`src/rtl/mem_selftest_seq_pkg.sv`:
```
// rtl/mem_selftest_seq_pkg.sv - shared types, pattern modes and LFSR step for the memory self-test sequencer
package mem_selftest_seq_pkg;

  localparam int CPU_ADDR_W = 27;
  localparam int CPU_DATA_W = 32;

  localparam int MODE_ADDR     = 0;
  localparam int MODE_INV_ADDR = 1;
  localparam int MODE_LFSR     = 2;

  typedef struct packed {
    logic [CPU_ADDR_W-1:0] addr;
    logic [CPU_DATA_W-1:0] data;
    logic                  rw;
    logic                  valid;
  } cpu_req_type;

  typedef struct packed {
    logic [CPU_DATA_W-1:0] data;
    logic                  ready;
  } cpu_result_type;

  typedef enum logic [2:0] {
    MST_IDLE,
    MST_WR_REQ,
    MST_WR_WAIT,
    MST_RD_REQ,
    MST_RD_WAIT,
    MST_DONE
  } mst_state_e;

  // Galois form: shift right, fold the polynomial in when a one falls out.
  function automatic logic [31:0] lfsr_next(input logic [31:0] cur, input logic [31:0] poly);
    return (cur >> 1) ^ (cur[0] ? poly : 32'h0);
  endfunction

endpackage

```
`src/rtl/mst_pattern_gen.sv`:
```
// rtl/mst_pattern_gen.sv - word index, address and data pattern source for the self-test sequencer
module mst_pattern_gen
  import mem_selftest_seq_pkg::*;
#(
  parameter int              ADDR_W      = 27,
  parameter int              DATA_W      = 32,
  parameter int              N_WORDS     = 16,
  parameter logic [ADDR_W-1:0] ADDR_BASE = '0,
  parameter int              ADDR_STRIDE = 4,
  parameter int              MODE        = 0,
  parameter logic [31:0]     LFSR_POLY   = 32'h8020_0003,
  parameter logic [31:0]     LFSR_SEED   = 32'h3333_3333,
  localparam int             IDX_W       = (N_WORDS > 1) ? $clog2(N_WORDS) : 1
) (
  input  logic              sys_clk,
  input  logic              rst_n,
  input  logic              load,
  input  logic              step,
  output logic [IDX_W-1:0]  idx,
  output logic [ADDR_W-1:0] addr,
  output logic [DATA_W-1:0] data,
  output logic              last
);

  logic [31:0] lfsr;

  // Address is accumulated rather than multiplied; ADDR_W-bit arithmetic gives the wrap.
  always_ff @(posedge sys_clk or negedge rst_n) begin
    if (!rst_n) begin
      idx  <= '0;
      addr <= ADDR_BASE;
      lfsr <= LFSR_SEED;
    end else if (load) begin
      idx  <= '0;
      addr <= ADDR_BASE;
      lfsr <= LFSR_SEED;
    end else if (step) begin
      idx  <= idx + IDX_W'(1);
      addr <= addr + ADDR_W'(ADDR_STRIDE);
      lfsr <= lfsr_next(lfsr, LFSR_POLY);
    end
  end

  always_comb begin
    data = DATA_W'(addr);
    case (MODE)
      MODE_INV_ADDR: data = ~DATA_W'(addr);
      MODE_LFSR:     data = DATA_W'(lfsr);
      default:       data = DATA_W'(addr);
    endcase
  end

  assign last = (idx == IDX_W'(N_WORDS - 1));

endmodule

```
`src/rtl/mem_selftest_seq.sv`:
```
// rtl/mem_selftest_seq.sv - start/done memory exerciser: writes N_WORDS patterns, reads back and scores
module mem_selftest_seq
  import mem_selftest_seq_pkg::*;
#(
  parameter int                ADDR_W      = 27,
  parameter int                DATA_W      = 32,
  parameter int                N_WORDS     = 16,
  parameter logic [ADDR_W-1:0] ADDR_BASE   = '0,
  parameter int                ADDR_STRIDE = 4,
  parameter int                MODE        = 0,
  parameter logic [31:0]       LFSR_POLY   = 32'h8020_0003,
  parameter logic [31:0]       LFSR_SEED   = 32'h3333_3333,
  parameter int                TIMEOUT_CYC = 1024,
  localparam int               IDX_W       = (N_WORDS > 1) ? $clog2(N_WORDS) : 1,
  localparam int               CNT_W       = $clog2(N_WORDS + 1)
) (
  input  logic              sys_clk,
  input  logic              rst_n,
  input  logic              start,
  output logic [ADDR_W-1:0] req_addr,
  output logic [DATA_W-1:0] req_data,
  output logic              req_rw,
  output logic              req_valid,
  input  logic [DATA_W-1:0] rsp_data,
  input  logic              rsp_ready,
  output logic              busy,
  output logic              done,
  output logic              pass,
  output logic              timeout,
  output logic [CNT_W-1:0]  err_count,
  output logic [IDX_W-1:0]  first_err_idx,
  output logic [DATA_W-1:0] first_err_data,
  output logic              proto_err
);

  localparam int TO_W = $clog2(TIMEOUT_CYC + 1);

  mst_state_e        state;
  logic [TO_W-1:0]   wait_cnt;
  logic [IDX_W-1:0]  gen_idx;
  logic [ADDR_W-1:0] gen_addr;
  logic [DATA_W-1:0] gen_data;
  logic              gen_last;
  logic              gen_load;
  logic              gen_step;
  logic              in_wait;
  logic              expired;
  logic              mismatch;

  assign in_wait  = (state == MST_WR_WAIT) || (state == MST_RD_WAIT);
  assign expired  = (wait_cnt == TO_W'(TIMEOUT_CYC - 1));
  assign mismatch = (rsp_data != gen_data);
  assign gen_load = ((state == MST_IDLE) && start) || ((state == MST_WR_WAIT) && rsp_ready && gen_last);
  assign gen_step = in_wait && rsp_ready && !gen_last;

  mst_pattern_gen #(
    .ADDR_W     (ADDR_W),
    .DATA_W     (DATA_W),
    .N_WORDS    (N_WORDS),
    .ADDR_BASE  (ADDR_BASE),
    .ADDR_STRIDE(ADDR_STRIDE),
    .MODE       (MODE),
    .LFSR_POLY  (LFSR_POLY),
    .LFSR_SEED  (LFSR_SEED)
  ) u_gen (
    .sys_clk(sys_clk),
    .rst_n  (rst_n),
    .load   (gen_load),
    .step   (gen_step),
    .idx    (gen_idx),
    .addr   (gen_addr),
    .data   (gen_data),
    .last   (gen_last)
  );

  always_ff @(posedge sys_clk or negedge rst_n) begin
    if (!rst_n) begin
      state          <= MST_IDLE;
      wait_cnt       <= '0;
      req_addr       <= '0;
      req_data       <= '0;
      req_rw         <= 1'b0;
      req_valid      <= 1'b0;
      busy           <= 1'b0;
      done           <= 1'b0;
      pass           <= 1'b0;
      timeout        <= 1'b0;
      err_count      <= '0;
      first_err_idx  <= '0;
      first_err_data <= '0;
      proto_err      <= 1'b0;
    end else begin
      case (state)
        MST_IDLE: begin
          if (start) begin
            done           <= 1'b0;
            pass           <= 1'b0;
            timeout        <= 1'b0;
            err_count      <= '0;
            first_err_idx  <= '0;
            first_err_data <= '0;
            proto_err      <= 1'b0;
            busy           <= 1'b1;
            state          <= MST_WR_REQ;
          end
        end
        MST_WR_REQ, MST_RD_REQ: begin
          req_valid <= 1'b1;
          req_addr  <= gen_addr;
          req_data  <= gen_data;
          req_rw    <= (state == MST_WR_REQ);
          wait_cnt  <= '0;
          state     <= (state == MST_WR_REQ) ? MST_WR_WAIT : MST_RD_WAIT;
        end
        MST_WR_WAIT, MST_RD_WAIT: begin
          // A response on the expiry cycle is checked first, so it beats the timeout.
          if (rsp_ready) begin
            req_valid <= 1'b0;
            if (state == MST_RD_WAIT && mismatch) begin
              if (err_count != CNT_W'(N_WORDS)) err_count <= err_count + CNT_W'(1);
              if (err_count == '0) begin
                first_err_idx  <= gen_idx;
                first_err_data <= rsp_data;
              end
            end
            if (!gen_last) begin
              state <= (state == MST_WR_WAIT) ? MST_WR_REQ : MST_RD_REQ;
            end else if (state == MST_WR_WAIT) begin
              state <= MST_RD_REQ;
            end else begin
              busy  <= 1'b0;
              done  <= 1'b1;
              pass  <= !mismatch && (err_count == '0);
              state <= MST_DONE;
            end
          end else if (expired) begin
            req_valid <= 1'b0;
            timeout   <= 1'b1;
            busy      <= 1'b0;
            done      <= 1'b1;
            pass      <= 1'b0;
            state     <= MST_DONE;
          end else begin
            wait_cnt <= wait_cnt + TO_W'(1);
          end
        end
        MST_DONE: state <= MST_IDLE;
        default:  state <= MST_IDLE;
      endcase
      if (rsp_ready && !in_wait) proto_err <= 1'b1;
    end
  end

endmodule

```
`config.mk`:
```
export PLATFORM = ihp-sg13g2
export DESIGN_NAME = mem_selftest_seq
export DESIGN_NICKNAME = d
export VERILOG_FILES = /design/src/rtl/mem_selftest_seq_pkg.sv /design/src/rtl/mst_pattern_gen.sv /design/src/rtl/mem_selftest_seq.sv
export SDC_FILE = /design/constraint.sdc
export NUM_CORES = 1
export LEC_CHECK = 0
export BUFFER_PORTS_ARGS = -buffer_cell sg13g2_buf_4
export CAP_MARGIN = 40
export CORE_MARGIN = 25
export CORE_UTILIZATION = 50
export CTS_CLUSTER_SIZE = 6
export DETAILED_ROUTE_END_ITERATION = 8
export PLACE_DENSITY_LB_ADDON = 0.2
export SYNTH_ARGS = -nofsm -noshare
export SYNTH_HDL_FRONTEND = slang
export SYNTH_SLANG_ARGS = --single-unit
```
`constraint.sdc`:
```
create_clock -name sys_clk -period 1.4 [get_ports sys_clk]
set_input_delay 0.07 -clock sys_clk [delete_from_list [all_inputs] [get_ports sys_clk]]
set_output_delay 0.07 -clock sys_clk [all_outputs]
set_load 0.01 [all_outputs]
```
==> summary.md, run 1 <==
| Metric | Value |
|---|---|
| Status | `complete, but fails checks` |
| Failing checks | `max-fanout violations, negative setup slack` |
| # nets final | `904` |
| Synth top cells by count | `dfrbpq_1 (116), mux2_1 (57), buf_1 (50), xnor2_1 (47)` |
| Hold Crit Depth | `5` |
| Seq/Total Area, Yosys | `51.2%` |
| Combinational Power Share | `22.6%` |
| Core Footprint | `0.0219 sq mm` |
| Post-Synthesis Cell Area | `0.0111 sq mm` |
| Die Area | `0.0396 sq mm` |
| Clk Latency, worst-skew pair | `360 ps` |
| CP Data Required Time | `1640 ps` |
| First-pass GRT wire length | `39200 um` |
| # clock sinks | `116` |
| Post-synth top area share | `51.2%` |
| Synth Warn # | `1` |
| Final Critical Period | `1490 ps` |
| Clk buf depth | `3` |
| FF/Latch Area | `0.00569 sq mm` |
| Fin area | `0.0157 sq mm` |
| Clock Power Share | `35.4%` |
| Final setup viols | `36` |
| Area occupied by multi-input gates | `0.00455 sq mm` |
| Remaining global-route overflow | `0` |
| Overall Power | `0.0134 W` |
| Slew Viols, Final | `0` |
| GRT Util Overall | `8.84%` |
| Area growth from synthesis to layout | `41.4%` |
| Drt via density | `5.90` |
| DP Area | `0.0132 sq mm` |
| 1st-iter DRT viols | `319` |
| Max Cap Viol | `0` |
| Skew final | `5.11 ps` |
| Avg Synthesized Cell Area | `18.6 sq um` |
| Hold wc startpoint | `start` |
| Top-count cell post-synth | `dfrbpq_1` |
| Pint | `0.0103 W` |
| Sum Neg Setup Slack | `-2260 ps` |
| Critical path arrival | `1730 ps` |
| Critical R2R Capture | `first_err_data[30]$_DFFE_PN0P_` |
| Number of global-route vias before repair | `5296` |
| Ant diodes | `0` |
| Worst Tran Pin Value | `327 ps` |
| Netlist cell types | `35` |
| Reg-to-reg setup timing slack | `-90 ps` |
| Startpoint type of the worst setup path | `flop` |
| Vias | `5177` |
| TritonCTS clock tree | `done` |
| Detailed-placement wirelength estimate | `19300 um` |
| Worst setup path category | `reg2reg` |
| Fillers | `927` |
| Switch share | `22.8%` |
| Peak Freq | `673 MHz` |
| Initial core utilization | `50.8%` |
| Max-fanout violation count | `1` |
| Ports | `143` |
| Initial antenna violation count | `0` |
| Clock transition at path regs | `20 ps` |
| Number of well taps | `0` |
| Synth Instances | `597` |
| RR Startpoint | `u_gen.addr[24]$_DFFE_PN0P_` |
| Peak VDD IR | `14300 uV` |
| RSZ-0062 raised after global routing | `true` |
| # DRC | `0` |
| Largest net degree at the start of global routing | `17` |
| Final GP Congestion | `0.545` |
| Sequential power share | `41.9%` |
| Share of layout cells above drive strength 1 | `27.7%` |
| #FFs+latches synth | `116` |
| Worst hold slack | `71.0 ps` |
| Power per standard cell area | `850 mW/mm^2` |
| Cell taking the most area after synthesis | `dfrbpq_1` |
| DRT antenna net count | `0` |
| Top FF cell, synth | `dfrbpq_1` |
| CP Max Fanout | `8` |
| Hold Crit Class | `in2reg` |
| Hold Path End | `u_gen.idx[2]$_DFFE_PN0P_` |
| Chip width | `199 um` |
| Worst Reg-to-Reg Cells | `7` |
| Routed wire per std cell | `30.0 um` |
| Routed wire length | `26300 um` |
| Final Hold Fails | `0` |
| Final setup margin | `-86.1 ps` |
| H-tree Lvls | `5` |
| Root Buffer | `buf_8` |
| Number of port buffers | `133` |
| Static leakage | `540 nW` |
| Synth area leaders | `dfrbpq_1 (51%), mux2_1 (9.3%), xnor2_1 (6.1%)` |
| Crit end category | `flop` |
| Relative slew slack | `87.0%` |
| Period Utilization, post-route | `106%` |
| Die Y-Extent | `199 um` |
| TritonRoute pass-1 iters | `4` |
| Sw power | `0.00304 W` |
| Cts bufs inserted | `49` |
| Row Count | `39` |
-- metrics by stage --
| stage | setup WS, ps | utilization [%] | std cells |
|---|---|---|---|
| after floorplan | 67.5 | - | 605 |
| after global placement | -51.8 | 60.4 | 767 |
| after detailed placement | -119 | 60.4 | 767 |
| after CTS | -48.5 | 70.3 | 864 |
| after global routing | -196 | 71.8 | 878 |
| final | -86.1 | 71.8 | 878 |
-- registers in the layout, summed over array words and instances (netlist names) --
signal and count:
first_err_data 32, req_addr 25, u_gen.addr 25, wait_cnt 11
err_count 5, first_err_idx 4, u_gen.idx 4, state 3
busy 1, done 1, pass 1, proto_err 1
req_rw 1, req_valid 1, timeout 1
-- layout make-up --
cell class | count | area share, %
multi-input combinational | 378 | 29.0
tie | 9 | 0.416
clock inverter | 12 | 0.416
timing repair buffer | 291 | 23.6
inverter | 23 | 0.809
sequential | 116 | 36.3
clock buffer | 49 | 9.58
-- power by group through the flow --
stage / clock [W] / sequential, W / combinational (W)
2_1_floorplan: 0 / 0.00564 / 0.00158
3_3_place_gp: 0 / 0.00562 / 0.00279
3_5_place_dp: 0 / 0.00562 / 0.00285
4_1_cts: 0.00476 / 0.00560 / 0.00295
5_1_grt: 0.00496 / 0.00566 / 0.00329
6_report: 0.00473 / 0.00560 / 0.00302
-- layout by cell type (no fill, tap or decap), types with 25 or more instances in the layout --
| cell type | count |
|---|---|
| mux2_1 | 57 |
| buf_4 | 136 |
| o21ai_1 | 25 |
| and2_1 | 43 |
| dfrbpq_1 | 110 |
| dlygate4sd3_1 | 33 |
| inv_1 | 34 |
| nand2_1 | 34 |
| xnor2_1 | 47 |
| buf_1 | 95 |
| nor2_1 | 42 |
| buf_8 | 38 |
-- worst max-delay path: stages, from the launching register on --
cell and delay, ps:
dfrbpq_2 200, xnor2_1 100, nand4_1 190, or4_1 270, o21ai_1 190, buf_8 160, buf_16 90, mux2_2 170
-- routing by layer --
metal / wire [um] / track usage (%) / up-vias
Metal3: 10200 / 12.5 / 114
Metal4: 767 / 0.0451 / 0
Metal2: 15300 / 24.2 / 2422
Metal1: - / - / 2641
Metal5: 0 / 0 / -
-- timing repair --
action,CTS,global route
resized for setup,3,30
hold buffers,32,1
hold endpoints to repair,33,1
setup buffers,4,14
pin swaps,6,18
endpoints found under the setup margin,34,58
-- kinds of logic after synthesis --
family | count (synthesis) | share of synthesized area (%)
buffers and inverters | 102 | 8.87
AO/OA/AOI/OAI | 48 | 4.39
XOR/XNOR | 55 | 7.19
other | 1 | 0.0653
AND/OR/NAND/NOR | 211 | 17.8
flip-flops | 116 | 51.2
multiplexers | 64 | 10.6
-- worst max path at each step --
stage / startpoint / end / slack (ps) / depth (start not counted)
after CTS: u_gen.addr[20]$_DFFE_PN0P_ / first_err_data[30]$_DFFE_PN0P_ / -50 / 8
after floorplan: u_gen.addr[17]$_DFFE_PN0P_ / first_err_data[23]$_DFFE_PN0P_ / 70 / 8
final: u_gen.addr[24]$_DFFE_PN0P_ / first_err_data[30]$_DFFE_PN0P_ / -90 / 7
after global routing: u_gen.addr[11]$_DFFE_PN0P_ / first_err_data[20]$_DFFE_PN0P_ / -200 / 7
after detailed placement: rsp_data[30] / first_err_data[17]$_DFFE_PN0P_ / -120 / 8
after global placement: rsp_data[30] / first_err_data[13]$_DFFE_PN0P_ / -50 / 8
No activity file was read; power rests on OpenSTA's default activity.
==> run 2: changes to the inputs <==
==> constraint.sdc (replaced) <==
create_clock -name sys_clk -period 1.74 [get_ports sys_clk]
set_input_delay 0.087 -clock sys_clk [delete_from_list [all_inputs] [get_ports sys_clk]]
set_output_delay 0.087 -clock sys_clk [all_outputs]
set_load 0.01 [all_outputs]
==> summary.md, run 2 (synthesis gave the netlist of run 1 again) <==
| Metric | Value |
|---|---|
| Hold wc startpoint | `start` |
| Worst path bufs/invs | `2` |
| Commonest cells after routing, fill and taps aside | `buf_4 (134), dfrbpq_1 (116), buf_1 (68)` |
| First-pass GRT wire length | `37600 um` |
| Initial core utilization | `50.8%` |
| Max Cap Viol | `0` |
| Final GP Congestion | `0.552` |
| Crit path launch | `u_gen.addr[18]$_DFFE_PN0P_` |
| DRT antenna net count | `0` |
| Final Hold Fails | `0` |
| Ports | `143` |
| Number of flip-flops under the largest register name | `32` |
| # DRC | `0` |
| Largest net degree at the start of global routing | `17` |
| Share of layout cells above drive strength 1 | `24.4%` |
| Initial antenna violation count | `0` |
| Final Critical Period | `1660 ps` |
| Area occupied by multi-input gates | `0.00445 sq mm` |
| 1st-iter DRT viols | `331` |
| Status | `complete, but fails checks` |
| TritonCTS clock tree | `done` |
| Core Footprint | `0.0219 sq mm` |
| Metal2 wire length | `14200 um` |
| Final setup viols | `0` |
| CP max-delay cell | `or4_1` |
| Chip width | `199 um` |
| Clock transition at path regs | `20 ps` |
| Routed wire per std cell | `30.1 um` |
| Max-fanout violation count | `1` |
| Sum Neg Setup Slack | `0 ps` |
| TritonRoute pass-1 iters | `5` |
| Startpoint type of the worst setup path | `flop` |
| Metal3 wire length | `10000 um` |
| Vias | `5047` |
| Root Buffer | `buf_8` |
| Critical path arrival | `1900 ps` |
| Fin area | `0.0150 sq mm` |
| Power per standard cell area | `706 mW/mm^2` |
| Area growth from synthesis to layout | `34.8%` |
| DP Area | `0.0128 sq mm` |
| Die Area | `0.0396 sq mm` |
| Most common cell after layout, fill and taps aside | `buf_4` |
| Peak VDD IR | `16600 uV` |
| WP depth | `7` |
| Skew final | `5.07 ps` |
| Number of well taps | `0` |
| Critical R2R Capture | `first_err_data[13]$_DFFE_PN0P_` |
| FF/Latch Area | `0.00568 sq mm` |
| Slew Viols, Final | `0` |
| Top reg by flops | `first_err_data` |
| Remaining global-route overflow | `0` |
| RR Startpoint | `u_gen.addr[18]$_DFFE_PN0P_` |
| CP Max Fanout | `8` |
| Drt via density | `6.10` |
| Row Count | `39` |
| Routed wire length | `24900 um` |
| H-tree Lvls | `5` |
| Ant diodes | `0` |
| Worst setup path category | `reg2reg` |
| Worst Tran Pin Value | `362 ps` |
| # clock sinks | `116` |
| Crit end category | `flop` |
| Peak Freq | `604 MHz` |
| Worst setup endpoint | `first_err_data[13]$_DFFE_PN0P_` |
| Relative slew slack | `85.5%` |
| CP delay by family, top | `simple AND/OR/NAND/NOR gates` |
| CP Data Required Time | `1980 ps` |
| Static leakage | `571 nW` |
| Metal4 wire length | `712 um` |
| Fillers | `986` |
| Critical-path cell list | `xnor2_1 -> nand4_1 -> or4_1 -> o21ai_1 -> buf_4 -> buf_1 -> mux2_1` |
| Detailed-placement wirelength estimate | `19000 um` |
| Failing checks | `max-fanout violations` |
| Clk Latency, worst-skew pair | `360 ps` |
| Die Y-Extent | `199 um` |
| Hold Crit Class | `in2reg` |
| Clk buf depth | `3` |
| Number of global-route vias before repair | `5188` |
| Reg-to-reg setup timing slack | `80 ps` |
| Period Utilization, post-route | `95.2%` |
| GRT Util Overall | `8.47%` |
| Worst Reg-to-Reg Cells | `7` |
| Cts bufs inserted | `49` |
| Number of port buffers | `133` |
| Worst hold slack | `92.3 ps` |
| # nets final | `854` |
| Biggest regs | `first_err_data: 32 flops, req_addr: 25 flops, u_gen.addr: 25 flops` |
| CP peak stage delay | `290 ps` |
==> run 2: cell types whose count changed in the layout (fill, tap and decap cells not counted), moves of 5 or more <==
cell,before,now
dfrbpq_2,6,0
nor4_2,14,5
buf_1,95,68
dfrbpq_1,110,116
nor4_1,7,16
buf_2,17,2
buf_16,21,16
==> run 2: worst min path at each step <==
| stage | endpoint | slack, ps | cells past startpoint |
|---|---|---|---|
| 3_5_place_dp | wait_cnt[10]$_DFFE_PN0P_ | 270 | 1 |
| 6_report | u_gen.idx[2]$_DFFE_PN0P_ | 90 | 5 |
| 3_3_place_gp | wait_cnt[10]$_DFFE_PN0P_ | 270 | 1 |
| 5_1_grt | u_gen.idx[2]$_DFFE_PN0P_ | 80 | 5 |
| 2_1_floorplan | busy$_DFFE_PN0P_ | 180 | 0 |
| 4_1_cts | u_gen.idx[2]$_DFFE_PN0P_ | 70 | 5 |
==> run 2: per-stage QoR <==
step | power, W | worst slack, ps | cells | utilization (%)
floorplan | 0.00581 | 408 | 605 | -
global placement | 0.00668 | 128 | 727 | 58.5
detailed placement | 0.00673 | 67.9 | 727 | 58.5
CTS | 0.0106 | 48.3 | 822 | 68.2
global route | 0.0110 | -0.438 | 828 | 68.5
finish | 0.0106 | 83.4 | 828 | 68.5
==> run 2: tightest hold or removal path, delay by kind of cell <==
family | cells | cell delay, ps
buf+inv | 1 | 60
xor+xnor | 1 | 70
simple gates | 1 | 30
compound gates | 2 | 160
==> run 2: layout make-up <==
cell class | count | area share [%]
inverters | 23 | 0.836
tie cells | 9 | 0.436
multi-input cells | 378 | 29.7
clock buffers | 49 | 10.0
clock inverters | 12 | 0.436
repair buffers | 241 | 20.6
flip-flops and latches | 116 | 38.0
==> run 2: report_power, final <==
part	internal, W	switching, W
Clock	0.00274	0.00106
Combinational	0.00114	0.00106
Sequential	0.00429	0.000276
==> run 2: timing repair <==
| item | 4_1_cts | 5_1_grt |
|---|---|---|
| setup buffers | 0 | 6 |
| endpoints found under the hold margin | 34 | 0 |
| resized for setup | 0 | 2 |
| setup endpoints to repair | 0 | 16 |
| hold buffers | 34 | 0 |
==> run 2: per-layer routing <==
metal   global-route usage, %  share of wire, %  vias to the layer above
Metal2                   22.7                57                     2370
Metal3                   12.2                40                      137
Metal1                      -                 -                     2538
Metal4                  0.180               2.9                        2
Metal5                      0             0.016                        -
==> run 3: changes to the inputs <==
--- a/config.mk
+++ b/config.mk
@@ -11,6 +11,8 @@
 export CORE_UTILIZATION = 50
 export CTS_CLUSTER_SIZE = 6
 export DETAILED_ROUTE_END_ITERATION = 8
+export GPL_ROUTABILITY_DRIVEN = 1
+export MAX_ROUTING_LAYER = Metal4
 export PLACE_DENSITY_LB_ADDON = 0.2
 export SYNTH_ARGS = -nofsm -noshare
 export SYNTH_HDL_FRONTEND = slang
==> summary.md, run 3 (synthesis gave the netlist of run 1 again) <==
| Metric | Value |
|---|---|
| CP Max Fanout | `8` |
| DP Area | `0.0128 sq mm` |
| Ant diodes | `0` |
| Commonest cells after routing, fill and taps aside | `buf_4 (134), dfrbpq_1 (116), buf_1 (63)` |
| Critical path arrival | `1910 ps` |
| Core Footprint | `0.0219 sq mm` |
| Number of global-route vias before repair | `5203` |
| Initial core utilization | `50.8%` |
| Number of flip-flops under the largest register name | `32` |
| Final Critical Period | `1670 ps` |
| Routed wire per std cell | `30.2 um` |
| Cts bufs inserted | `49` |
| Crit end category | `flop` |
| Failing checks | `max-fanout violations` |
| Period Utilization, post-route | `95.8%` |
| Ports | `143` |
| # nets final | `849` |
| Startpoint type of the worst setup path | `flop` |
| Max-fanout violation count | `1` |
| Peak Freq | `600 MHz` |
| Peak VDD IR | `16600 uV` |
| Share of layout cells above drive strength 1 | `24.5%` |
| Vias | `5019` |
| Biggest regs | `first_err_data: 32 flops, req_addr: 25 flops, u_gen.addr: 25 flops` |
| Remaining global-route overflow | `0` |
| Final GP Congestion | `0.687` |
| Clk buf depth | `3` |
| CP Data Required Time | `1980 ps` |
| Die Y-Extent | `199 um` |
| Fillers | `987` |
| First-pass GRT wire length | `37700 um` |
| Largest net degree at the start of global routing | `17` |
| Clock transition at path regs | `20 ps` |
| Power per standard cell area | `707 mW/mm^2` |
| Static leakage | `573 nW` |
| Die Area | `0.0396 sq mm` |
| 1st-iter DRT viols | `310` |
| Clk Latency, worst-skew pair | `370 ps` |
| Chip width | `199 um` |
| Most common cell after layout, fill and taps aside | `buf_4` |
| Hold Crit Class | `in2reg` |
| Max Cap Viol | `0` |
| Root Buffer | `buf_8` |
| # DRC | `0` |
| TritonRoute pass-1 iters | `4` |
| Routed wire length | `24800 um` |
| Number of well taps | `0` |
| DRT antenna net count | `0` |
| Final setup viols | `0` |
| Initial antenna violation count | `0` |
| Fin area | `0.0149 sq mm` |
| GRT Util Overall | `11.7%` |
| Worst Tran Pin Value | `363 ps` |
| Area growth from synthesis to layout | `34.4%` |
| Worst hold slack | `93.8 ps` |
| Number of port buffers | `133` |
| Worst setup path category | `reg2reg` |
| Skew final | `7.39 ps` |
| Slew Viols, Final | `0` |
| Detailed-placement wirelength estimate | `19000 um` |
| Top reg by flops | `first_err_data` |
| Relative slew slack | `85.5%` |
| Row Count | `39` |
| Drt via density | `6.10` |
| Status | `complete, but fails checks` |
| TritonCTS clock tree | `done` |
| Final Hold Fails | `0` |
| H-tree Lvls | `5` |
| # clock sinks | `116` |
[run 3: cell types whose count changed in the layout (fill, tap and decap cells not counted), sizes merged]
cell	before	now
buf	256	251
[run 3: worst max-delay path: stages (launching register included)]
cell and delay, ps:
dfrbpq_1 240, xnor2_1 120, nand4_1 200, or4_1 290, o21ai_1 170, buf_4 190
buf_1 150, mux2_1 190
[run 3: where the power goes]
part           switching (W)  internal [W]
clock network        0.00106       0.00274
registers           0.000275       0.00429
logic                0.00106       0.00114
[run 3: path summary, 6_finish.rpt]
kind                                            startpoint  slack (ps)                             end  cells past startpoint
worst max-delay path            u_gen.addr[18]$_DFFE_PN0P_          70  first_err_data[13]$_DFFE_PN0P_                      7
worst min-delay path                                 start          90        u_gen.idx[2]$_DFFE_PN0P_                      5
worst max register to register  u_gen.addr[18]$_DFFE_PN0P_          70  first_err_data[13]$_DFFE_PN0P_                      7
worst min register to register    wait_cnt[10]$_DFFE_PN0P_         280        wait_cnt[10]$_DFFE_PN0P_                      1
max in group asynchronous                            rst_n         900      u_gen.addr[13]$_DFFE_PN0P_                      4
min in group asynchronous                            rst_n         300        req_addr[23]$_DFFE_PN0P_                      2
[run 3: what timing repair did]
action / 4_1_cts / 5_1_grt
hold buffers: 34 / 0
endpoints found under the hold margin: 34 / 0
gates resized for setup: 0 / 2
setup endpoints to repair: 0 / 14
setup buffers: 0 / 1
[run 3: per-layer routing]
metal | GRT usage (%) | vias to the layer above | wire length [um] | part of all wire [%]
Metal1 | - | 2526 | - | -
Metal2 | 22.7 | 2359 | 14000 | 56
Metal3 | 12.2 | 134 | 9990 | 40
Metal4 | 0.180 | 0 | 830 | 3.3
Metal5 | - | - | 0 | 0
[run 3: cell type report]
| class | instances | area (sq um) | share of cell area, % |
|---|---|---|---|
| sequential | 116 | 5680 | 38.1 |
| multi-input combinational | 378 | 4450 | 29.8 |
| timing repair buffer | 236 | 3050 | 20.4 |
| clock buffer | 49 | 1500 | 10.1 |
| inverter | 23 | 125 | 0.838 |
| clock inverter | 12 | 65.3 | 0.437 |
| tie | 9 | 65.3 | 0.437 |
[run 3: per-stage QoR]
stage               setup slack (ps)  std cells  power, W  util [%]  setup TNS [ps]
detailed placement              67.9        727   0.00673      58.5               0
finish                          72.2        823    0.0106      68.3               0
CTS                             48.3        822    0.0106      68.2               0
global placement                 128        727   0.00668      58.5               0
global route                   -4.98        823    0.0110      68.3           -5.89
floorplan                        408        605   0.00581         -               0
